--- config.mk ---
export PLATFORM = asap7
export DESIGN_NAME = mem_access_stage
export DESIGN_NICKNAME = d
export VERILOG_FILES = /design/src/rtl/mem_pkg.sv /design/src/rtl/mem_lane_align.sv /design/src/rtl/mem_access_stage.sv
export SDC_FILE = /design/constraint.sdc
export NUM_CORES = 1
export LEC_CHECK = 0
export BUFFER_PORTS_ARGS = -buffer_cell BUFx2_ASAP7_75t_R
export CORE_UTILIZATION = 55
export CORNER = TC
export DETAILED_ROUTE_END_ITERATION = 16
export HOLD_SLACK_MARGIN = 12.0
export PLACE_DENSITY = 0.8
export SLEW_MARGIN = 30
export SYNTH_ARGS = -nofsm -noshare
export SYNTH_HDL_FRONTEND = slang
export SYNTH_SLANG_ARGS = --single-unit
export TNS_END_PERCENT = 30
--- constraint.sdc ---
# times in ps, capacitances in fF
create_clock -name clk -period 875 [get_ports clk]
set_input_delay 175 -clock clk [delete_from_list [all_inputs] [get_ports clk]]
set_output_delay 175 -clock clk [all_outputs]
set_load 3 [all_outputs]
--- src/rtl/mem_pkg.sv ---
// -----------------------------------------------------------------------------
// mem_pkg
// Encodings shared by the memory-access stage and the units that sit around
// it: access sizes, memory-stage states and the writeback-source select
// values. It also holds two small helpers for size handling.
// -----------------------------------------------------------------------------
package mem_pkg;

    // Access size as carried on SIZE_i (log2 of the byte count)
    typedef enum logic [1:0] {
        SZ_B = 2'd0,
        SZ_H = 2'd1,
        SZ_W = 2'd2,
        SZ_D = 2'd3
    } size_e;

    // Memory-stage sequencing
    typedef enum logic [1:0] {
        S_IDLE = 2'd0,
        S_REQ  = 2'd1,
        S_RESP = 2'd2
    } state_e;

    // Writeback-source select consumed by the writeback unit. The stage
    // only carries this value through to WB_SEL.
    typedef enum logic [1:0] {
        WB_ALU  = 2'd0,
        WB_MEM  = 2'd1,
        WB_PC   = 2'd2,
        WB_LINK = 2'd3
    } wb_sel_e;

    // A 32-bit bus has no dword lane: a dword request behaves as a word.
    function automatic logic [1:0] eff_size(input logic [1:0] size, input int data_w);
        if ((data_w == 32) && (size == SZ_D))
            return SZ_W;
        return size;
    endfunction

    // Low-offset bits that must be zero for an access of this size to be aligned.
    function automatic logic [2:0] align_mask(input logic [1:0] size);
        return 3'((4'd1 << size) - 4'd1);
    endfunction

endpackage

--- src/rtl/mem_lane_align.sv ---
// -----------------------------------------------------------------------------
// mem_lane_align
// Combinational byte-lane steering for the memory-access stage.
//   Store path: offset + size -> byte strobes, low bytes of store data
//               replicated across every lane of the bus.
//   Load path:  read data + offset + size + zero_ext -> field selected at the
//               offset and sign- or zero-extended to DATA_W.
// Ports:
//   off       in   byte offset within the bus word (already size-aligned)
//   size      in   effective access size (SZ_D never reaches a 32-bit bus)
//   zero_ext  in   1 = zero-extend the load field, 0 = sign-extend
//   st_data   in   store data (rt)
//   ld_data   in   raw read data from memory
//   wstrb     out  byte strobes
//   wdata     out  lane-replicated store data
//   ld_ext    out  aligned and extended load data
// -----------------------------------------------------------------------------
module mem_lane_align
    import mem_pkg::*;
#(
    parameter int DATA_W = 32
) (
    input  logic [$clog2(DATA_W/8)-1:0] off,
    input  logic [1:0]                  size,
    input  logic                        zero_ext,
    input  logic [DATA_W-1:0]           st_data,
    input  logic [DATA_W-1:0]           ld_data,
    output logic [DATA_W/8-1:0]         wstrb,
    output logic [DATA_W-1:0]           wdata,
    output logic [DATA_W-1:0]           ld_ext
);

    localparam int STRB_W = DATA_W / 8;

    // ---------------- store path ----------------
    logic [STRB_W-1:0] strb_base;

    always_comb begin
        case (size)
            SZ_B:    strb_base = STRB_W'(8'h01);
            SZ_H:    strb_base = STRB_W'(8'h03);
            SZ_W:    strb_base = STRB_W'(8'h0F);
            default: strb_base = '1;
        endcase
    end

    assign wstrb = strb_base << off;

    // Each lane takes the store byte whose index is the lane number modulo
    // the access size, so any legal offset finds its data in place.
    generate
        for (genvar gi = 0; gi < STRB_W; gi++) begin : g_lane
            logic [7:0] lane_byte;
            always_comb begin
                case (size)
                    SZ_B:    lane_byte = st_data[7:0];
                    SZ_H:    lane_byte = st_data[(gi % 2)*8 +: 8];
                    SZ_W:    lane_byte = st_data[(gi % 4)*8 +: 8];
                    default: lane_byte = st_data[(gi % 8)*8 +: 8];
                endcase
            end
            assign wdata[gi*8 +: 8] = lane_byte;
        end
    endgenerate

    // ---------------- load path ----------------
    logic [DATA_W-1:0] shifted;
    logic [DATA_W-1:0] field_mask;
    logic [DATA_W-1:0] sign_pos;
    logic              sign_bit;
    int                nbits;

    // Shift the addressed field down to bit 0, then build a mask for the
    // field width and a one-hot pointer at its top bit for the sign.
    always_comb begin
        shifted    = ld_data >> {off, 3'b000};
        nbits      = 8 << size;
        field_mask = '0;
        sign_pos   = '0;
        for (int i = 0; i < DATA_W; i++) begin
            field_mask[i] = (i < nbits);
            sign_pos[i]   = (i == nbits - 1);
        end
        sign_bit = ~zero_ext & (|(shifted & sign_pos));
        ld_ext   = (shifted & field_mask) | (sign_bit ? ~field_mask : '0);
    end

endmodule

--- src/rtl/mem_access_stage.sv ---
// -----------------------------------------------------------------------------
// mem_access_stage
// Memory stage between EX and the writeback unit. Captures the EX bundle on
// acceptance, runs a request/grant/response data-memory transaction for loads
// and stores, and retires each instruction as a single registered wb_valid
// beat. Non-memory instructions retire the cycle after acceptance at one per
// cycle.
//
// Optional feature (macro MEM_ALIGN_CHK_EN):
//   defined   - a misaligned access issues no memory request and retires next
//               cycle with misalign=1, regWr=0.
//   undefined - misalign is tied 0; the lane offset is forced down to the
//               access-size alignment.
//
// Ports:
//   clk, rst_n            clock, asynchronous active-low reset
//   in_valid / in_ready   EX handshake (in_ready low stalls EX)
//   memAddr_i..WB_SEL_i   EX bundle: address, store data, ALU result,
//                         destination, write enable, load/store, size,
//                         unsigned, writeback select
//   mem_req..mem_wstrb    data-memory request (held until mem_gnt)
//   mem_gnt, mem_rvalid,
//   mem_rdata             data-memory grant and read response
//   wb_valid..misalign    registered writeback beat
// -----------------------------------------------------------------------------
module mem_access_stage
    import mem_pkg::*;
#(
    parameter int DATA_W  = 32,
    parameter int ADDR_W  = 32,
    parameter int REG_AW  = 5,
    parameter int WBSEL_W = 2
) (
    input  logic                clk,
    input  logic                rst_n,
    input  logic                in_valid,
    output logic                in_ready,
    input  logic [ADDR_W-1:0]   memAddr_i,
    input  logic [DATA_W-1:0]   memData_i,
    input  logic [DATA_W-1:0]   regcData_i,
    input  logic [REG_AW-1:0]   regcAddr_i,
    input  logic                regcWr_i,
    input  logic                R_MEM_EN_i,
    input  logic                W_MEM_EN_i,
    input  logic [1:0]          SIZE_i,
    input  logic                UNSIGNED_i,
    input  logic [WBSEL_W-1:0]  WB_SEL_i,
    output logic                mem_req,
    output logic                mem_we,
    output logic [ADDR_W-1:0]   mem_addr,
    output logic [DATA_W-1:0]   mem_wdata,
    output logic [DATA_W/8-1:0] mem_wstrb,
    input  logic                mem_gnt,
    input  logic                mem_rvalid,
    input  logic [DATA_W-1:0]   mem_rdata,
    output logic                wb_valid,
    output logic                regWr,
    output logic [REG_AW-1:0]   regAddr,
    output logic [DATA_W-1:0]   regData,
    output logic [WBSEL_W-1:0]  WB_SEL,
    output logic                misalign
);

    localparam int STRB_W = DATA_W / 8;
    localparam int OFF_W  = $clog2(STRB_W);

    // ---------------- state and holding register ----------------
    state_e              state_reg, state_next;
    logic                capture;

    logic [ADDR_W-1:0]   h_addr_reg;
    logic [DATA_W-1:0]   h_wdata_reg;
    logic [DATA_W-1:0]   h_rcdata_reg;
    logic [REG_AW-1:0]   h_rcaddr_reg;
    logic                h_rcwr_reg;
    logic                h_store_reg;
    logic                h_unsigned_reg;
    logic [1:0]          h_size_reg;
    logic [WBSEL_W-1:0]  h_wbsel_reg;

    // ---------------- writeback registers ----------------
    logic                wb_valid_reg,  wb_valid_next;
    logic                reg_wr_reg,    reg_wr_next;
    logic [REG_AW-1:0]   reg_addr_reg,  reg_addr_next;
    logic [DATA_W-1:0]   reg_data_reg,  reg_data_next;
    logic [WBSEL_W-1:0]  wb_sel_reg,    wb_sel_next;
    logic                misalign_reg,  misalign_next;

    // ---------------- input decode ----------------
    logic       in_is_mem;
    logic       in_misalign;
    logic [1:0] in_size;

    assign in_is_mem = R_MEM_EN_i | W_MEM_EN_i;
    assign in_size   = eff_size(SIZE_i, DATA_W);

`ifdef MEM_ALIGN_CHK_EN
    logic [2:0] in_off;
    assign in_off      = 3'(memAddr_i[OFF_W-1:0]);
    assign in_misalign = in_is_mem && ((in_off & align_mask(in_size)) != 3'd0);
`else
    assign in_misalign = 1'b0;
`endif

    // ---------------- lane steering ----------------
    logic [OFF_W-1:0]  off_eff;
    logic [STRB_W-1:0] lane_wstrb;
    logic [DATA_W-1:0] lane_wdata;
    logic [DATA_W-1:0] load_ext;

`ifdef MEM_ALIGN_CHK_EN
    // Misaligned accesses never reach REQ, so the held offset is already aligned.
    assign off_eff = h_addr_reg[OFF_W-1:0];
`else
    assign off_eff = h_addr_reg[OFF_W-1:0] & ~OFF_W'(align_mask(h_size_reg));
`endif

    mem_lane_align #(
        .DATA_W (DATA_W)
    ) u_lane_align (
        .off      (off_eff),
        .size     (h_size_reg),
        .zero_ext (h_unsigned_reg),
        .st_data  (h_wdata_reg),
        .ld_data  (mem_rdata),
        .wstrb    (lane_wstrb),
        .wdata    (lane_wdata),
        .ld_ext   (load_ext)
    );

    // ---------------- memory port ----------------
    // Driven straight from the state register so the request drops the
    // moment reset is asserted, and every field is zero while idle.
    assign in_ready  = (state_reg == S_IDLE);
    assign mem_req   = (state_reg == S_REQ);
    assign mem_we    = mem_req & h_store_reg;
    assign mem_addr  = mem_req ? {h_addr_reg[ADDR_W-1:OFF_W], {OFF_W{1'b0}}} : '0;
    assign mem_wdata = mem_req ? lane_wdata : '0;
    assign mem_wstrb = mem_req ? lane_wstrb : '0;

    // ---------------- next state / writeback ----------------
    always_comb begin
        state_next    = state_reg;
        capture       = 1'b0;
        wb_valid_next = 1'b0;
        reg_wr_next   = 1'b0;
        misalign_next = 1'b0;
        reg_addr_next = reg_addr_reg;
        reg_data_next = reg_data_reg;
        wb_sel_next   = wb_sel_reg;

        case (state_reg)
            S_IDLE: begin
                if (in_valid) begin
                    capture = 1'b1;
                    if (in_misalign) begin
                        wb_valid_next = 1'b1;
                        misalign_next = 1'b1;
                        reg_addr_next = regcAddr_i;
                        reg_data_next = regcData_i;
                        wb_sel_next   = WB_SEL_i;
                    end else if (in_is_mem) begin
                        state_next = S_REQ;
                    end else begin
                        wb_valid_next = 1'b1;
                        reg_wr_next   = regcWr_i;
                        reg_addr_next = regcAddr_i;
                        reg_data_next = regcData_i;
                        wb_sel_next   = WB_SEL_i;
                    end
                end
            end

            S_REQ: begin
                if (mem_gnt) begin
                    if (h_store_reg) begin
                        state_next    = S_IDLE;
                        wb_valid_next = 1'b1;
                        reg_addr_next = h_rcaddr_reg;
                        reg_data_next = h_rcdata_reg;
                        wb_sel_next   = h_wbsel_reg;
                    end else if (mem_rvalid) begin
                        state_next    = S_IDLE;
                        wb_valid_next = 1'b1;
                        reg_wr_next   = h_rcwr_reg;
                        reg_addr_next = h_rcaddr_reg;
                        reg_data_next = load_ext;
                        wb_sel_next   = h_wbsel_reg;
                    end else begin
                        state_next = S_RESP;
                    end
                end
            end

            S_RESP: begin
                if (mem_rvalid) begin
                    state_next    = S_IDLE;
                    wb_valid_next = 1'b1;
                    reg_wr_next   = h_rcwr_reg;
                    reg_addr_next = h_rcaddr_reg;
                    reg_data_next = load_ext;
                    wb_sel_next   = h_wbsel_reg;
                end
            end

            default: state_next = S_IDLE;
        endcase
    end

    // ---------------- registers ----------------
    always_ff @(posedge clk or negedge rst_n) begin
        if (!rst_n) begin
            state_reg    <= S_IDLE;
            wb_valid_reg <= 1'b0;
            reg_wr_reg   <= 1'b0;
            reg_addr_reg <= '0;
            reg_data_reg <= '0;
            wb_sel_reg   <= '0;
            misalign_reg <= 1'b0;
        end else begin
            state_reg    <= state_next;
            wb_valid_reg <= wb_valid_next;
            reg_wr_reg   <= reg_wr_next;
            reg_addr_reg <= reg_addr_next;
            reg_data_reg <= reg_data_next;
            wb_sel_reg   <= wb_sel_next;
            misalign_reg <= misalign_next;
        end
    end

    // Store beats load when both enables are set.
    always_ff @(posedge clk or negedge rst_n) begin
        if (!rst_n) begin
            h_addr_reg     <= '0;
            h_wdata_reg    <= '0;
            h_rcdata_reg   <= '0;
            h_rcaddr_reg   <= '0;
            h_rcwr_reg     <= 1'b0;
            h_store_reg    <= 1'b0;
            h_unsigned_reg <= 1'b0;
            h_size_reg     <= 2'd0;
            h_wbsel_reg    <= '0;
        end else if (capture) begin
            h_addr_reg     <= memAddr_i;
            h_wdata_reg    <= memData_i;
            h_rcdata_reg   <= regcData_i;
            h_rcaddr_reg   <= regcAddr_i;
            h_rcwr_reg     <= regcWr_i;
            h_store_reg    <= W_MEM_EN_i;
            h_unsigned_reg <= UNSIGNED_i;
            h_size_reg     <= in_size;
            h_wbsel_reg    <= WB_SEL_i;
        end
    end

    assign wb_valid = wb_valid_reg;
    assign regWr    = reg_wr_reg;
    assign regAddr  = reg_addr_reg;
    assign regData  = reg_data_reg;
    assign WB_SEL   = wb_sel_reg;
    assign misalign = misalign_reg;

endmodule
--- asap7_excerpts/config.mk ---
# Excerpt of asap7/config.mk
# A value set with ?= is a default, which the design's own settings replace.
export DONT_USE_CELLS          = *x1p*_ASAP7* *xp*_ASAP7*
export DONT_USE_CELLS          += SDF* ICG*
export IO_PLACER_H             ?= M4
export IO_PLACER_V             ?= M5
export PLACE_DENSITY ?= 0.60
export MIN_ROUTING_LAYER       ?= M2
export MIN_CLK_ROUTING_LAYER   ?= M4
export MAX_ROUTING_LAYER       ?= M7
--- asap7_excerpts/tech.lef ---
# Excerpt of asap7/lef/asap7_tech_1x_201209.lef
LAYER M1
  TYPE ROUTING ;
  DIRECTION VERTICAL ;
  PITCH 0.036 ;
  WIDTH 0.018 ;
END M1
LAYER M2
  TYPE ROUTING ;
  DIRECTION HORIZONTAL ;
  WIDTH 0.018 ;
  PITCH 0.045 0.036 ;
END M2
LAYER M3
  TYPE ROUTING ;
  DIRECTION VERTICAL ;
  PITCH 0.036 ;
  WIDTH 0.018 ;
END M3
LAYER M4
  TYPE ROUTING ;
  DIRECTION HORIZONTAL ;
  PITCH 0.048 ;
  WIDTH 0.024 ;
END M4
LAYER M5
  TYPE ROUTING ;
  DIRECTION VERTICAL ;
  PITCH 0.048 ;
  WIDTH 0.024 ;
END M5
LAYER M6
  TYPE ROUTING ;
  DIRECTION HORIZONTAL ;
  PITCH 0.064 ;
  WIDTH 0.032 ;
END M6
LAYER M7
  TYPE ROUTING ;
  DIRECTION VERTICAL ;
  PITCH 0.064 ;
  WIDTH 0.032 ;
  TYPE ROUTING ;
  DIRECTION VERTICAL ;
END M7
# Excerpt of asap7/lef/asap7sc7p5t_28_R_1x_220121a.lef
SITE asap7sc7p5t
  CLASS CORE ;
  SIZE 0.054 BY 0.270 ;
END asap7sc7p5t
--- asap7_excerpts/setRC.tcl ---
# Excerpt of asap7/setRC.tcl
# Resistance in kohm and capacitance in fF, per um of wire. Final timing uses extracted values instead.
set_layer_rc -layer M2 -resistance 4.62311E-02 -capacitance 1.84542E-01
set_layer_rc -layer M3 -resistance 3.63251E-02 -capacitance 1.53955E-01
set_layer_rc -layer M4 -resistance 2.03083E-02 -capacitance 1.89434E-01
set_layer_rc -layer M5 -resistance 1.93005E-02 -capacitance 1.71593E-01
set_layer_rc -layer M6 -resistance 1.18619E-02 -capacitance 1.76146E-01
set_layer_rc -layer M7 -resistance 1.25311E-02 -capacitance 1.47030E-01
set_wire_rc -signal -resistance 3.23151E-02 -capacitance 1.73323E-01
set_wire_rc -clock -resistance 5.13971E-02 -capacitance 1.44549E-01
--- asap7_excerpts/cells.lib ---
/* Parts of the Liberty data used for synthesis and timing (excerpt, values as in the source). It
   holds, for a selection of cell families, the type with the most total area after synthesis of run
   1. Some cells of the worst setup path after synthesis of run 1 are included. Some of that path's
   arcs have their delay table, in full. Of an arc's conditions, only those that set its delay on
   the path are kept. Further tables are examples, with their first few index points only. Units and
   nominal conditions, the same in each file, are given once. Everything else is left out. */
/* asap7/lib/NLDM/asap7sc7p5t_AO_RVT_TT_nldm_211120.lib.gz */
library (asap7sc7p5t_AO_RVT_TT_nldm_211120) {
  delay_model : table_lookup;
  capacitive_load_unit (1,ff);
  leakage_power_unit : "1pW";
  time_unit : "1ps";
  voltage_unit : "1V";
  nom_temperature : 25;
  nom_voltage : 0.7;
  operating_conditions (PVT_0P7V_25C) {
    process : 1;
    temperature : 25;
    voltage : 0.7;
  }
  power_lut_template (power_template_7x7_x1) {
    variable_1 : input_transition_time;
    variable_2 : total_output_net_capacitance;
  }
  cell (AO21x1_ASAP7_75t_R) {
    area : 0.08748;
    leakage_power () {
      value : 121.333;
    }
    pin (Y) {
      direction : output;
      function : "(A1 * A2) + (B)";
      internal_power () {
        related_pin : "B";
        when : "(!A1 * !A2)";
        rise_power (power_template_7x7_x1) {
          index_1 ("5, 10, 20");
          index_2 ("0.72, 1.44");
          values ( \
            "0.101072, 0.105126", \
            "0.096912, 0.100737", \
            "0.092836, 0.0960597" \
          );
        }
      }
    }
    pin (A1) {
      direction : input;
      capacitance : 0.556025;
      rise_capacitance : 0.556025;
      fall_capacitance : 0.547479;
    }
    pin (A2) {
      direction : input;
      capacitance : 0.57002;
      rise_capacitance : 0.57002;
      fall_capacitance : 0.56961;
    }
    pin (B) {
      direction : input;
      capacitance : 0.570737;
      rise_capacitance : 0.56451;
      fall_capacitance : 0.570737;
    }
  }
}
/* asap7/lib/NLDM/asap7sc7p5t_OA_RVT_TT_nldm_211120.lib.gz */
library (asap7sc7p5t_OA_RVT_TT_nldm_211120) {
  lu_table_template (delay_template_7x7_x1) {
    variable_1 : input_net_transition;
    variable_2 : total_output_net_capacitance;
  }
  cell (OA211x2_ASAP7_75t_R) {
    area : 0.11664;
    pin (Y) {
      direction : output;
      function : "(A1 * B * C) + (A2 * B * C)";
      timing () {
        related_pin : "B";
        timing_sense : positive_unate;
        timing_type : combinational;
        when : "(A1 * A2 * C)";
        cell_fall (delay_template_7x7_x1) {
          index_1 ("5, 10, 20, 40, 80, 160, 320");
          index_2 ("1.44, 2.88, 5.76, 11.52, 23.04, 46.08, 92.16");
          values ( \
            "35.09, 39.0991, 45.5272, 56.2338, 75.6081, 113.393, 188.486", \
            "36.8354, 40.8781, 47.2683, 57.9714, 77.4708, 115.231, 190.341", \
            "40.1358, 44.159, 50.5925, 61.3056, 80.8182, 118.601, 193.693", \
            "47.7278, 51.6978, 58.1822, 68.9126, 88.4301, 126.244, 201.343", \
            "61.6576, 65.7377, 72.195, 82.9658, 102.491, 140.269, 215.308", \
            "82.877, 87.5061, 94.5731, 105.796, 125.486, 163.275, 238.28", \
            "113.474, 118.779, 126.622, 138.773, 158.961, 196.839, 271.905" \
          );
        }
      }
    }
    pin (A1) {
      direction : input;
      capacitance : 0.488092;
      rise_capacitance : 0.483123;
      fall_capacitance : 0.488092;
    }
    pin (A2) {
      direction : input;
      capacitance : 0.516908;
      rise_capacitance : 0.516651;
      fall_capacitance : 0.516908;
    }
    pin (B) {
      direction : input;
      capacitance : 0.393812;
      rise_capacitance : 0.393812;
      fall_capacitance : 0.387549;
    }
    pin (C) {
      direction : input;
      capacitance : 0.404454;
      rise_capacitance : 0.404454;
      fall_capacitance : 0.395856;
    }
  }
  cell (OA21x2_ASAP7_75t_R) {
    area : 0.10206;
    leakage_power () {
      value : 177.822;
    }
    pin (Y) {
      direction : output;
      function : "(A1 * B) + (A2 * B)";
    }
    pin (A1) {
      direction : input;
      capacitance : 0.554684;
      rise_capacitance : 0.547145;
      fall_capacitance : 0.554684;
    }
    pin (A2) {
      direction : input;
      capacitance : 0.584891;
      rise_capacitance : 0.583924;
      fall_capacitance : 0.584891;
    }
    pin (B) {
      direction : input;
      capacitance : 0.572654;
      rise_capacitance : 0.572654;
      fall_capacitance : 0.565111;
    }
  }
}
/* asap7/lib/NLDM/asap7sc7p5t_SEQ_RVT_TT_nldm_220123.lib */
library (asap7sc7p5t_SEQ_RVT_TT_nldm_220123) {
  power_lut_template (passive_power_template_7x1) {
    variable_1 : input_transition_time;
  }
  cell (DFFASRHQNx1_ASAP7_75t_R) {
    area : 0.37908;
    leakage_power () {
      value : 288.555;
    }
    pin (QN) {
      direction : output;
      function : "IQN";
    }
    pin (CLK) {
      direction : input;
      capacitance : 0.462899;
      rise_capacitance : 0.462899;
      fall_capacitance : 0.461096;
      internal_power () {
        when : "(!D * !RESETN * !SETN * !QN)";
        rise_power (passive_power_template_7x1) {
          index_1 ("5, 10");
          values ( \
            "0.267014, 0.264108" \
          );
        }
      }
    }
    pin (D) {
      direction : input;
      capacitance : 0.561679;
      rise_capacitance : 0.561679;
      fall_capacitance : 0.558755;
    }
    pin (RESETN) {
      direction : input;
      capacitance : 0.73979;
      rise_capacitance : 0.73979;
      fall_capacitance : 0.737324;
    }
    pin (SETN) {
      direction : input;
      capacitance : 1.07945;
      rise_capacitance : 1.07724;
      fall_capacitance : 1.07945;
    }
    ff (IQN,IQNN) {
      clear : "!SETN";
      clocked_on : "CLK";
      next_state : "!D";
      preset : "!RESETN";
    }
  }
}
/* asap7/lib/NLDM/asap7sc7p5t_SIMPLE_RVT_TT_nldm_211120.lib.gz */
library (asap7sc7p5t_SIMPLE_RVT_TT_nldm_211120) {
  lu_table_template (delay_template_7x7_x1) {
    variable_1 : input_net_transition;
    variable_2 : total_output_net_capacitance;
  }
  cell (NAND2x1_ASAP7_75t_R) {
    area : 0.08748;
    pin (Y) {
      direction : output;
      function : "(!A) + (!B)";
      timing () {
        related_pin : "A";
        timing_sense : negative_unate;
        timing_type : combinational;
        cell_rise (delay_template_7x7_x1) {
          index_1 ("5, 10, 20, 40, 80, 160, 320");
          index_2 ("0.72, 1.44, 2.88, 5.76, 11.52, 23.04, 46.08");
          values ( \
            "10.3771, 13.3413, 19.1228, 30.5845, 53.379, 98.8811, 189.833", \
            "12.0925, 15.154, 20.9162, 32.3863, 55.2153, 100.62, 191.583", \
            "15.7507, 18.7545, 24.5881, 36.0576, 58.8838, 104.254, 195.214", \
            "21.3315, 25.3203, 32.1452, 43.7216, 66.2966, 111.945, 202.613", \
            "29.1912, 34.8475, 43.9521, 58.3469, 81.6269, 126.7, 217.199", \
            "40.4332, 48.1528, 60.5689, 80.4883, 110.823, 157.212, 247.532", \
            "57.4361, 67.6185, 84.5849, 111.54, 153.242, 214.379, 309.309" \
          );
        }
      }
    }
    pin (A) {
      direction : input;
      capacitance : 0.990183;
      rise_capacitance : 0.990183;
      fall_capacitance : 0.953971;
    }
    pin (B) {
      direction : input;
      capacitance : 0.990331;
      rise_capacitance : 0.988843;
      fall_capacitance : 0.990331;
    }
  }
  cell (NOR2x1_ASAP7_75t_R) {
    area : 0.08748;
    leakage_power () {
      value : 82.0628;
    }
    pin (Y) {
      direction : output;
      function : "(!A * !B)";
    }
    pin (A) {
      direction : input;
      capacitance : 1.00136;
      rise_capacitance : 0.963743;
      fall_capacitance : 1.00136;
    }
    pin (B) {
      direction : input;
      capacitance : 1.01718;
      rise_capacitance : 1.01718;
      fall_capacitance : 1.01471;
    }
  }
}
* Word-level counts from Yosys, hierarchy flattened *
Index checks and enable logic that the tools add are counted.

word-level totals
  bits in registers = 151
  output and inout bits = 113
  bits of input ports = 146
  word-level logic and storage cells = 161

operators by class
  reduce and logical (&&, ||, !) cells = 8
  equal/unequal tests = 40
  bitwise operators = 10
  muxes and demuxes = 50
  shift-type cells = 4
  $add $sub $neg = 2
  magnitude comparators = 32

operators with widths
  operator                 count
  $eq A6 B32 Y1 const A    16
  $lt A6 B32 Y1 const A    16
  $eq A5 B32 Y1 const A    8
  $lt A5 B32 Y1 const A    8
  $mux W32                 8
  $eq A4 B32 Y1 const A    4
  $lt A4 B32 Y1 const A    4
  $pmux W32 S3             1
  $and A32 B32 Y32         2
  $eq A3 B32 Y1 const A    2
  $lt A3 B32 Y1 const A    2
  $eq A2 B32 Y1 const A    1
  $logic_not A32 Y1        1
  $lt A1 B32 Y1 const A    1
  $lt A2 B32 Y1 const A    1
  $not A32 Y32             1
  $or A32 B32 Y32          1
  $reduce_or A32 Y1        1
  $shl A4 B2 Y32 const A   1
  $shr A32 B5 Y32          1
  $sub A32 B2 Y32 const B  1
  $mux W2                  13
  $mux W5                  5
  $mux W8                  2
  23 further kinds         45

* Depth between registers and ports, before layout *
Gate-level depths: netlist of run 1.

  depth in word-level cells = 14
  gate-level depth with buffers = 8
  depth with buffers taken out = 6

* Cells and area by module *
From an unflattened synthesis of run 1, not the netlist that was laid out.

unflattened totals
  cell total of the unflattened synthesis = 988
  area, all modules = 133.320 um2

by module, submodules not included
  module            seq. area each (um2)  instances  area each (um2)  cells an instance
  mem_access_stage  57.241                1          113.768          778
  mem_lane_align    0.000                 1          19.552           210

* Worst setup path after synthesis of run 1 *
OpenSTA, ideal clock, no wires.

  kind = register to output
  start point = register h_size_reg[0]
  end point = output port mem_wdata[15]
  arrival = 239.9 ps
  required time = 700.0 ps
  stages on the path, launching flop included = 7
  path buffers = 3
  path slack = 460.1 ps
  cells stage by stage = DFFASRHQNx1 -> BUFx3 -> NAND2x1 -> BUFx3 -> BUFx2 -> NAND2x1 -> OA211x2

on the way
  cells in the longest elaborated chain, start to end = 3

ends and longest elaborated chain
  item                      line                     text
  start: declaration        mem_access_stage.sv:78   logic [1:0] h_size_reg;
  start signal: assignment  mem_access_stage.sv:251  h_size_reg <= in_size;
  $logic_not A2 Y1          mem_lane_align.sv:55     case (size)
  $mux W8                   mem_lane_align.sv:55
  $mux W32                  mem_access_stage.sv:138  assign mem_wdata = mem_req ? lane_wdata : '0;
  end: declaration          mem_access_stage.sv:51   output logic [DATA_W-1:0] mem_wdata,

No other way between the ends.

* Final worst setup path of run 1 *
  start point = register state_reg[0]
  end point = output port mem_wdata[15]

on the way
  cells in the longest elaborated chain, start to end = 2

ends and longest elaborated chain
  item                      line                     text
  start: declaration        mem_access_stage.sv:68   state_e state_reg, state_next;
  start signal: assignment  mem_access_stage.sv:221  state_reg <= state_next;
  $eq A2 B1 Y1              mem_access_stage.sv:135  assign mem_req = (state_reg == S_REQ);
  $mux W32                  mem_access_stage.sv:138

No other way between the ends.

* Cells and area after synthesis of run 1, for the excerpt's cell types *
cells by type
  cell              count  total area (um2)
  DFFASRHQNx1       151    57.241
  AO21x1            112    9.798
  NOR2x1            110    9.623
  OA21x2            43     4.389
  NAND2x1           39     3.412
  OA211x2           28     3.266
  other types (33)  444    43.696
  all cells         927    131.424

* Worst setup path after synthesis of run 1, arc by arc *
OpenSTA, ideal clock, no wires.

launch
  kind = register to output
  clock arrival at the launching flip-flop = 0.0 ps

arc by arc
  cell         timing arc  edge in and out  input transition (ps)  fanout  load capacitance (fF)  arc delay (ps)  output arrival (ps)
  DFFASRHQNx1  CLK to QN   rise to fall     0.0                    3       1.72                   58.2            58.2
  BUFx3        A to Y      fall to fall     29.8                   10      5.60                   30.9            89.1
  NAND2x1      A to Y      fall to rise     17.6                   7       4.05                   28.3            117.4
  BUFx3        A to Y      rise to rise     45.0                   10      8.60                   37.1            154.5
  BUFx2        A to Y      rise to rise     29.8                   10      5.64                   34.0            188.6
  NAND2x1      B to Y      rise to fall     28.7                   1       0.39                   9.8             198.4
  OA211x2      B to Y      fall to fall     11.0                   1       3.00                   41.5            239.9

at the end point
  arrival = 239.9 ps
  required time = 700.0 ps
  path slack = 460.1 ps

==> results of run 1 <==
-- area by class of cell --
type	count	area [um^2]	area share, %
clock buffers	19	3.75	2.31
multi-input cells	587	62.6	38.5
clock inverters	13	2.36	1.45
repair buffers	270	21.9	13.5
tie cells	154	6.74	4.15
inverters	102	4.55	2.80
well taps	112	3.27	2.01
flip-flops and latches	151	57.2	35.2
-- worst paths after layout --
path	start	end	depth (start not counted)
max in group asynchronous	rst_n	regData[7]	3
min reg2reg	h_rcaddr_reg[0]	h_rcaddr_reg[0]	2
max reg2reg	state_reg[0]	regData[10]	5
min in group asynchronous	rst_n	h_addr_reg[24]	1
max	state_reg[0]	mem_wdata[15]	5
min	h_rcaddr_reg[0]	h_rcaddr_reg[0]	2
-- power by group --
group / switching (mW) / internal, mW
sequential: 0.0643 / 0.295
combinational: 0.263 / 0.224
clock: 0.0966 / 0.0994
total: 0.424 / 0.618
-- routing by layer --
metal	global-route usage [%]	vias up	share of wire [%]
M7	0	-	0
M1	-	3801	-
M5	4.66	4	5.4
M6	0	0	0.030
M4	6.19	168	16
M2	29.9	5664	33
M3	24.1	923	46
-- cell usage in the layout (no fill, tap or decap), types with 2 or more instances in the layout --
cell type | Yosys | final
TIELOx1 | 1 | 3
AO22x1 | 31 | 31
OA21x2 | 43 | 43
INVx6 | 0 | 2
AOI211x1 | 8 | 8
AO22x2 | 9 | 9
CKINVDCx6p67 | 0 | 2
OAI22x1 | 7 | 7
AO21x1 | 112 | 112
BUFx6f | 3 | 6
OR3x2 | 2 | 2
AO221x1 | 9 | 9
NOR2x1 | 110 | 110
AND2x2 | 35 | 35
BUFx10 | 0 | 18
INVx2 | 1 | 2
OA222x2 | 24 | 24
NAND2x1 | 39 | 39
OR4x1 | 6 | 6
INVx8 | 0 | 2
BUFx16f | 0 | 2
DFFASRHQNx1 | 151 | 151
BUFx4 | 0 | 2
BUFx24 | 0 | 3
AO32x1 | 16 | 16
INVx5 | 0 | 4
AO31x2 | 8 | 8
BUFx3 | 23 | 3
BUFx2 | 53 | 254
AND4x1 | 3 | 3
OR2x2 | 9 | 9
AND3x1 | 31 | 31
TIEHIx1 | 1 | 151
AOI22x1 | 25 | 25
OR3x1 | 8 | 8
OA211x2 | 28 | 28
INVx1 | 100 | 98
INVx3 | 1 | 2
AOI21x1 | 17 | 17
-- through the flow --
step	util, %	instance area [um^2]	power (mW)	setup WS, ps
finish	69.8	162	1.04	271
global route	69.8	162	1.08	255
CTS	68.9	160	1.04	246
detailed placement	66.3	154	0.841	313
global placement	66.0	154	0.832	313
floorplan	-	138	0.740	460
-- critical path, delay by kind of cell (launching register included) --
| kind | cells | cell delay (ps) |
|---|---|---|
| buffers and inverters | 3 | 146 |
| flip-flops | 1 | 99 |
| AND/OR/NAND/NOR | 1 | 25 |
| AO/OA/AOI/OAI | 1 | 68 |
-- kinds of logic (layout without fill, tap and decap cells) --
| logic type | count (synthesis) | after routing | synth area share (%) |
|---|---|---|---|
| AO/OA/AOI/OAI | 339 | 339 | 30.8 |
| XOR/XNOR | 1 | 1 | 0.122 |
| buffers and inverters | 187 | 404 | 8.76 |
| flip-flops | 151 | 151 | 43.6 |
| other | 2 | 154 | 0.0666 |
| AND/OR/NAND/NOR | 247 | 247 | 16.7 |
==> impl_results.md, run 1 <==
- Status: finished, final reports clean
- Most common flop cell mapped by yosys: DFFASRHQNx1
- M3 routed WL: between 1500 and 2000 um
- Non-Filler Instances: 1408
- Hold Buf Count CTS: 0
- Post-synth top cells: DFFASRHQNx1 (151), AO21x1 (112), NOR2x1 (110)
- Most frequent cell after synthesis: DFFASRHQNx1
- Initial core utilization: 56.5%
- Sequential fraction of the synthesis area: 43.6%
- # H-tree levels: 4
- Total Nets Final: 1429
- Setup bufs post-CTS: 0
- Actual slew at the worst max-slew pin: 214 ps
- Final setup fails: 0
- Synth top area cells: DFFASRHQNx1 (44%), AO21x1 (7.5%), NOR2x1 (7.3%)
- Critical Path Most Common Cell: INVx1
- Clk_skew: ~6.3 ps
- Area delta synth->final: 23.6%
- DR vias/cell: 7.50
- FMAX: 1660 MHz
- Gr ovfl total: 0
- DRT M2 WL: approximately 1100 um
- Core area: 233 um^2
- Wire per inst: between 2 and 2.5 um
- Routed Antenna Nets: 0
- Worst EP required: 700 ps
- Post-synth top area share: 43.6%
- Clock Sinks: between 150 and 200
- Later-pin clock latency in the skew report: 86 ps
- Vias: 10600
- Worst path cell trace: INVx1, NAND2x2, INVx1, OA211x2, BUFx2
- CP arrival: 429 ps
- Worst Setup End Kind: output pin
- Smallest hold slack: a little under 70 ps
- Gr usage total: 13.1%
- Hold Violations, Final: 0
- Final worst path period share: 69.0%
- Initial DRC Count: 261
- Static Leak: approximately 110 nW
- PortBufs: 255
- CP peak stage delay: just under 100 ps
- Mapped Avg Cell Area: 0.142 um^2
- Largest net degree at the start of global routing: 127
- Die W: around 17 um
- Slew margin rel.: 33.2%
- Worst R2R Setup Slack: 340 ps
- Reg clk slew, reported paths: 19 ps
- Post-route DRC: 0
- Drt total wl: around 3300 um
- Startpoint types: flip-flop
- # Max-Cap Violations: 0
- Setup_tns: 0 ps
- YS warnings: 1
- PwrDens: 6420 nW/um^2
- Library cells used by synthesis: 39
- # rows: 56
- Dpl hpwl: 2380 um
- Total CTS buffers: 17
- Number of fill cells: 1235
- Synth area leader: DFFASRHQNx1
- Critical Path Fanout Max: 21
- Antenna Cells: 0
- Fin crit period: approximately 600 ps
- Hold crit path type: reg -> reg
- Async set or reset register ratio after synthesis: 100%
- VDD IR max: between 0.002 and 0.0025 V
- Number of global-route vias before repair: roughly 9600
- Share of cells above drive strength 1: 36.3%
- Max-slew violations: 0
- #FFs+latches synth: 151
- Die Span Y: 17.5 um
- Mapped Cells: 927
- Ports: 259
- WL M4: ~530 um
- Global-route wire length before repair: 5040 um
- DIE AREA: 305 um^2
- Pre-Repair DR Iteration Count: 4
- Gp weighted congestion: 0.583
- Longest Clk Path Bufs: 2
- CTS resizes: 0
- Area of the mapped netlist: 131 um^2
- TritonCTS clock tree: done
- DP Cell Count: 1371
- Worst setup path class: reg -> out
- RSZ-0062 raised after global routing: no
- Crit-path slowest cell: DFFASRHQNx1
- Clk root buf: BUFx4
Note: power is estimated with default switching activity, not from simulation.
==> run 2, diff against run 1 <==
Clock period 875 ps to 580 ps, I/O delays scaled along.
==> run 2 against run 1 <==
Non-clock buffer count did not move. Sequential share of layout area rose by 0.51 points. Die area did not move. Count of clock-buffer cells in the layout fell by 1. Global-route usage rose by 0.12 points. Sequential power rose by 52%. Hold slack got worse by 26 ps. Flip-flop and latch count did not move. Power rose by 48%. Clock skew fell by 1.3 ps. Design area fell by 1.4%. Cell count barely moved. Critical endpoint is now mem_wdata[13].
==> impl_results.md, run 2 (synthesis results as in run 1) <==
- Max-slew violations: 0
- Gp weighted congestion: between 0.5 and 0.6
- Drt total wl: 3380 um
- Worst R2R Setup Slack: 135 ps
- Commonest non-fill, non-tap cell in the layout: BUFx2
- DIE AREA: 305 um^2
- Global-route wire length before repair: 5080 um
- Hold crit path type: in -> async
- Clock Sinks: 151
- Number of global-route vias before repair: 9618
- Critical Path Fanout Max: 21
- Ports: 259
- Pre-Repair DR Iteration Count: 5
- TritonCTS clock tree: done
- Fin crit period: 543 ps
- DR vias/cell: around 7.5
- Longest Clk Path Bufs: 2
- Initial core utilization: 56.5%
- Placement Cell Area: 154 um^2
- Dpl hpwl: 2410 um
- Final worst path period share: 93.6%
- Static Leak: between 100 and 150 nW
- # Max-Cap Violations: 0
- Setup bufs post-CTS: 0
- FMAX: 1840 MHz
- Largest net degree at the start of global routing: between 100 and 150
- Antenna Cells: 0
- Core area: around 230 um^2
- Status: finished, final reports clean
- Total Nets Final: 1429
- Smallest hold slack: between 40 and 50 ps
- Worst setup path class: reg -> out
- Hold Buf Count CTS: 0
- Actual slew at the worst max-slew pin: 287 ps
- Area delta synth->final: 21.8%
- Startpoint types: flip-flop
- Slew margin rel.: between 10% and 20%
- Gr usage total: 13.2%
- Die Span Y: 17.5 um
- Setup_tns: 0 ps
- Final setup fails: 0
- Most frequent cells in the layout: BUFx2 (254), DFFASRHQNx1 (151), TIEHIx1 (151)
- Post-route DRC: 0
- CTS resizes: 0
- Share of cells above drive strength 1: 36.2%
- Clk root buf: BUFx4
- PortBufs: approximately 260
- Routed Antenna Nets: 0
- Setup ws final: 37.0 ps
- # H-tree levels: 4
- Gr ovfl total: 0
- Later-pin clock latency in the skew report: 85 ps
- Initial DRC Count: 274
- VDD IR max: approximately 0.0033 V
- Hold Violations, Final: 0
- Die W: 17.5 um
- RSZ-0062 raised after global routing: no
- Wire per inst: 2.40 um
- Worst EP required: 464 ps
- Reg clk slew, reported paths: about 16 ps
- PwrDens: 9650 nW/um^2
- Post-Layout Inst Area: 160 um^2
- Vias: 10600
- CP arrival: 427 ps
- # rows: 56
- Worst Setup End Kind: output pin
- Pre-CTS setup slack: 133 ps
- Clk_skew: around 5.0 ps
- Total CTS buffers: 17
## run 2: worst max-delay path: stages, from the launching register on
cell,delay (ps)
DFFASRHQNx1,99
INVx1,63
NAND2x2,27
INVx1,56
OA211x2,67
BUFx2,25
## run 2: final timing paths
| check | from | to | cells past startpoint |
|---|---|---|---|
| min in group clk | memAddr_i[2] | h_addr_reg[2] | 2 |
| max in group asynchronous | rst_n | h_rcaddr_reg[4] | 3 |
| min reg2reg | h_rcaddr_reg[1] | h_rcaddr_reg[1] | 2 |
| max | state_reg[0] | mem_wdata[13] | 5 |
| min | rst_n | h_addr_reg[21] | 1 |
| max reg2reg | state_reg[0] | regData[14] | 6 |
## run 2: layout make-up
type / instances / area (um^2)
clock buffers: 18 / 3.54
clock inverters: 13 / 1.41
fillers: 1308 / 72.6
inverters: 102 / 4.53
multi-input cells: 587 / 62.6
flip-flops and latches: 151 / 57.2
well taps: 112 / 3.27
tie cells: 154 / 6.74
repair buffers: 270 / 20.7
## run 2: per-stage QoR
| step | total power, mW | utilization (%) | instances |
|---|---|---|---|
| after floorplan | 1.12 | - | 1079 |
| after global placement | 1.26 | 66.2 | 1371 |
| after detailed placement | 1.27 | 66.3 | 1373 |
| after CTS | 1.54 | 68.5 | 1404 |
| after global routing | 1.59 | 68.8 | 1407 |
| final | 1.54 | 68.8 | 1407 |
## run 2: report_power, final
group          total [mW]  internal, mW  leakage, nW  switching [mW]
registers           0.544         0.445         26.0          0.0982
clock network       0.269         0.138         6.72           0.131
logic               0.732         0.334         72.8           0.399
total                1.54         0.917          106           0.628
## run 2: metal layers
| metal | wire length, um | global-route usage [%] |
|---|---|---|
| M7 | 0 | 0 |
| M6 | 0 | 0 |
| M5 | 177 | 4.78 |
| M4 | 573 | 6.03 |
| M3 | 1540 | 24.7 |
| M2 | 1090 | 29.8 |
==> run 3, diff against run 2 <==
Settings changed: ABC_AREA set to 0, CTS_CLUSTER_DIAMETER set to 30, SYNTH_HIERARCHICAL set to 1, SYNTH_MINIMUM_KEEP_SIZE set to 0.
==> run 3 against run 2 <==
Flip-flop and latch count unchanged. Global-route usage decreased by 0.25 points. Synthesized cell count increased by 6.6%. Combinational power increased by 54%. Critical endpoint is now mem_wstrb[2]. Power increased by 30%. Clock skew increased by 0.61 ps. Routed wire length decreased by 0.47%. Clock power about the same. Register-to-register slack got worse by 17 ps. Cell count increased by 4.3%. Non-clock buffer count increased by 6.
==> impl_results.md, run 3 <==
- Total Nets Final: between 1000 and 1500
- Max-slew violations: 0
- Pre-Repair DR Iteration Count: 4
- Clock Sinks: 151
- TritonCTS clock tree: done
- Static Leak: 110 nW
- PortBufs: 255
- Post-route DRC: 0
- Post-synth top cells: AO21x1 (177), DFFASRHQNx1 (151), NOR2x1 (143)
- Logic pwr share: 56.3%
- #FFs+latches synth: 151
- DIE AREA: ~300 um^2
- Final setup fails: 0
- Number of fill cells: 1339
- Synth top area cells: DFFASRHQNx1 (43%), AO21x1 (12%), NOR2x1 (9.4%)
- Initial DRC Count: 271
- Commonest non-fill, non-tap cell in the layout: BUFx2
- Later-pin clock latency in the skew report: between 80 and 90 ps
- FMAX: approximately 1900 MHz
- Longest Clk Path Bufs: 2
- Mapped Avg Cell Area: 0.135 um^2
- Worst Setup End Kind: output pin
- Top Usage Layer GRT: M2
- Slew margin rel.: about two fifths
- Synth area leader: DFFASRHQNx1
- Area of the mapped netlist: 133 um^2
- Fin crit period: 539 ps
- Antenna Cells: 0
- Sequential fraction of the synthesis area: around 43%
- Reg clk slew, reported paths: 18 ps
- Final worst path period share: 93.0%
- CTS resizes: 0
- DR vias/cell: approximately 7.4
- Share of cells above drive strength 1: 38.0%
- Switching share of power: 41.6%
- Most frequent cell after synthesis: AO21x1
- Mapped Cells: 988
- YS warnings: 33
- M4 usage: 5.82%
- Setup bufs post-CTS: 0
- Drt total wl: between 3000 and 4000 um
- Fin util: between 60 and 70%
- Post-synth top area share: 42.9%
- Global-route wire length before repair: 5070 um
- Worst EP required: 464 ps
- Status: finished, final reports clean
- Largest net degree at the start of global routing: 79
- Dpl hpwl: roughly 2400 um
- Hold Violations, Final: 0
- Reg power frac: approximately 30%
- Most frequent cells in the layout: BUFx2 (255), AO21x1 (177), DFFASRHQNx1 (151), TIEHIx1 (151), NOR2x1 (143)
- Async set or reset register ratio after synthesis: 100%
- Hold Buf Count CTS: 0
- Non-Filler Instances: between 1000 and 1500
- Core area: 239 um^2
- Routing usage on M3: between 20% and 30%
- # Max-Cap Violations: 0
- Wire per inst: 2.29 um
- RSZ-0062 raised after global routing: no
- # H-tree levels: 4
- Hold crit path type: in -> async
- Switching power: around 0.83 mW
- Setup_tns: 0 ps
- Library cells used by synthesis: 34
- Gr usage total: 12.9%
- Clk root buf: BUFx4
- Clock share of power: a little over an eighth
- Actual slew at the worst max-slew pin: ~200 ps
- Initial core utilization: 55.9%
- Gr ovfl total: 0
- Clk_skew: approximately 5.6 ps
- # rows: between 50 and 60
- Most common flop cell mapped by yosys: DFFASRHQNx1
- Vias: 10900
- Ports: 259
- VDD IR max: 0.00389 V
- Number of global-route vias before repair: 9837
- Multi-input logic area: 63.8 um^2
- Register area: 57.2 um^2
- Gp weighted congestion: ~0.58
- M2 usage: 28.7%
- Die W: 17.6 um
- CP arrival: 423 ps
- Die Span Y: between 15 and 20 um
- Startpoint types: flip-flop
- Routed Antenna Nets: 0
- PwrDens: 12400 nW/um^2
- Area delta synth->final: 21.2%
- DP Cell Count: between 1000 and 1500
- Worst setup path class: reg -> out
- Int Power: 1.17 mW
- Total CTS buffers: 17
- Critical Path Fanout Max: 29
==> run 3: cell types whose count changed after synthesis, moves of 29 or more <==
cell | before | now
NAND2x1 | 39 | 4
NOR2x1 | 110 | 143
AND2x2 | 35 | 111
AO21x1 | 112 | 177
AO22x2 | 9 | 38
AO221x1 | 9 | 46
==> run 3: per-layer routing <==
metal | vias up | wire (um)
M1 | 3910 | -
M2 | 5803 | 1100
M3 | 999 | 1580
M4 | 159 | 530
M5 | 2 | 153
M6 | 0 | 0
M7 | - | 0
==> run 3: through the flow <==
stage                     power (mW)  hold WS [ps]  setup slack (ps)  cell area [um^2]
after floorplan                 1.55          67.5               215               140
after global placement          1.71          69.0               141               156
after detailed placement        1.73          69.4               135               156
after CTS                       1.99          47.5              48.9               161
after global routing            2.06          23.1              25.5               162
final                           2.00          28.5              40.7               162
==> run 3: area by class of cell <==
cell class / count / share of cell area [%]
tap: 114 / 2.06
inverter: 95 / 2.64
timing repair buffer: 276 / 13.1
multi-input combinational: 646 / 39.5
sequential: 151 / 35.4
clock buffer: 18 / 2.13
tie: 154 / 4.17
clock inverter: 13 / 1.01
==> run 3: final timing paths <==
check,from,to,slack [ps],depth (start not counted)
setup / recovery,h_size_reg[1],mem_wstrb[2],41,8
hold / removal,rst_n,h_wdata_reg[21],28,1
setup reg to reg,h_size_reg[1],regData[24],118,9
hold reg to reg,h_wdata_reg[20],h_wdata_reg[20],69,2
max in group asynchronous,rst_n,WB_SEL[0],428,3
min in group clk,memAddr_i[25],h_addr_reg[25],48,2
==> run 3: worst max-delay path: stages, from the launching register on <==
cell,delay [ps]
DFFASRHQNx1,61
INVx1,18
NOR2x1,14
BUFx3,34
INVx1,94
AND2x2,39
AO21x1,17
AND3x1,26
BUFx2,25
==> run 3: cells by family (layout without fill, tap and decap cells) <==
| logic type | count (synthesis) | in the layout | synth area share, % |
|---|---|---|---|
| AO/OA/AOI/OAI | 335 | 335 | 27.1 |
| AND/OR/NAND/NOR | 310 | 310 | 20.6 |
| buffers and inverters | 189 | 402 | 9.18 |
| flip-flops | 151 | 151 | 42.9 |
| other | 2 | 154 | 0.0656 |
| XOR/XNOR | 1 | 1 | 0.120 |
==> run 3: power groups by stage <==
stage	Combinational, mW	Clock, mW	Sequential [mW]
6_report	1.13	0.268	0.606
5_1_grt	1.17	0.278	0.613
4_1_cts	1.12	0.269	0.606
3_5_place_dp	1.11	0	0.612
3_3_place_gp	1.10	0	0.610
2_1_floorplan	0.952	0	0.602
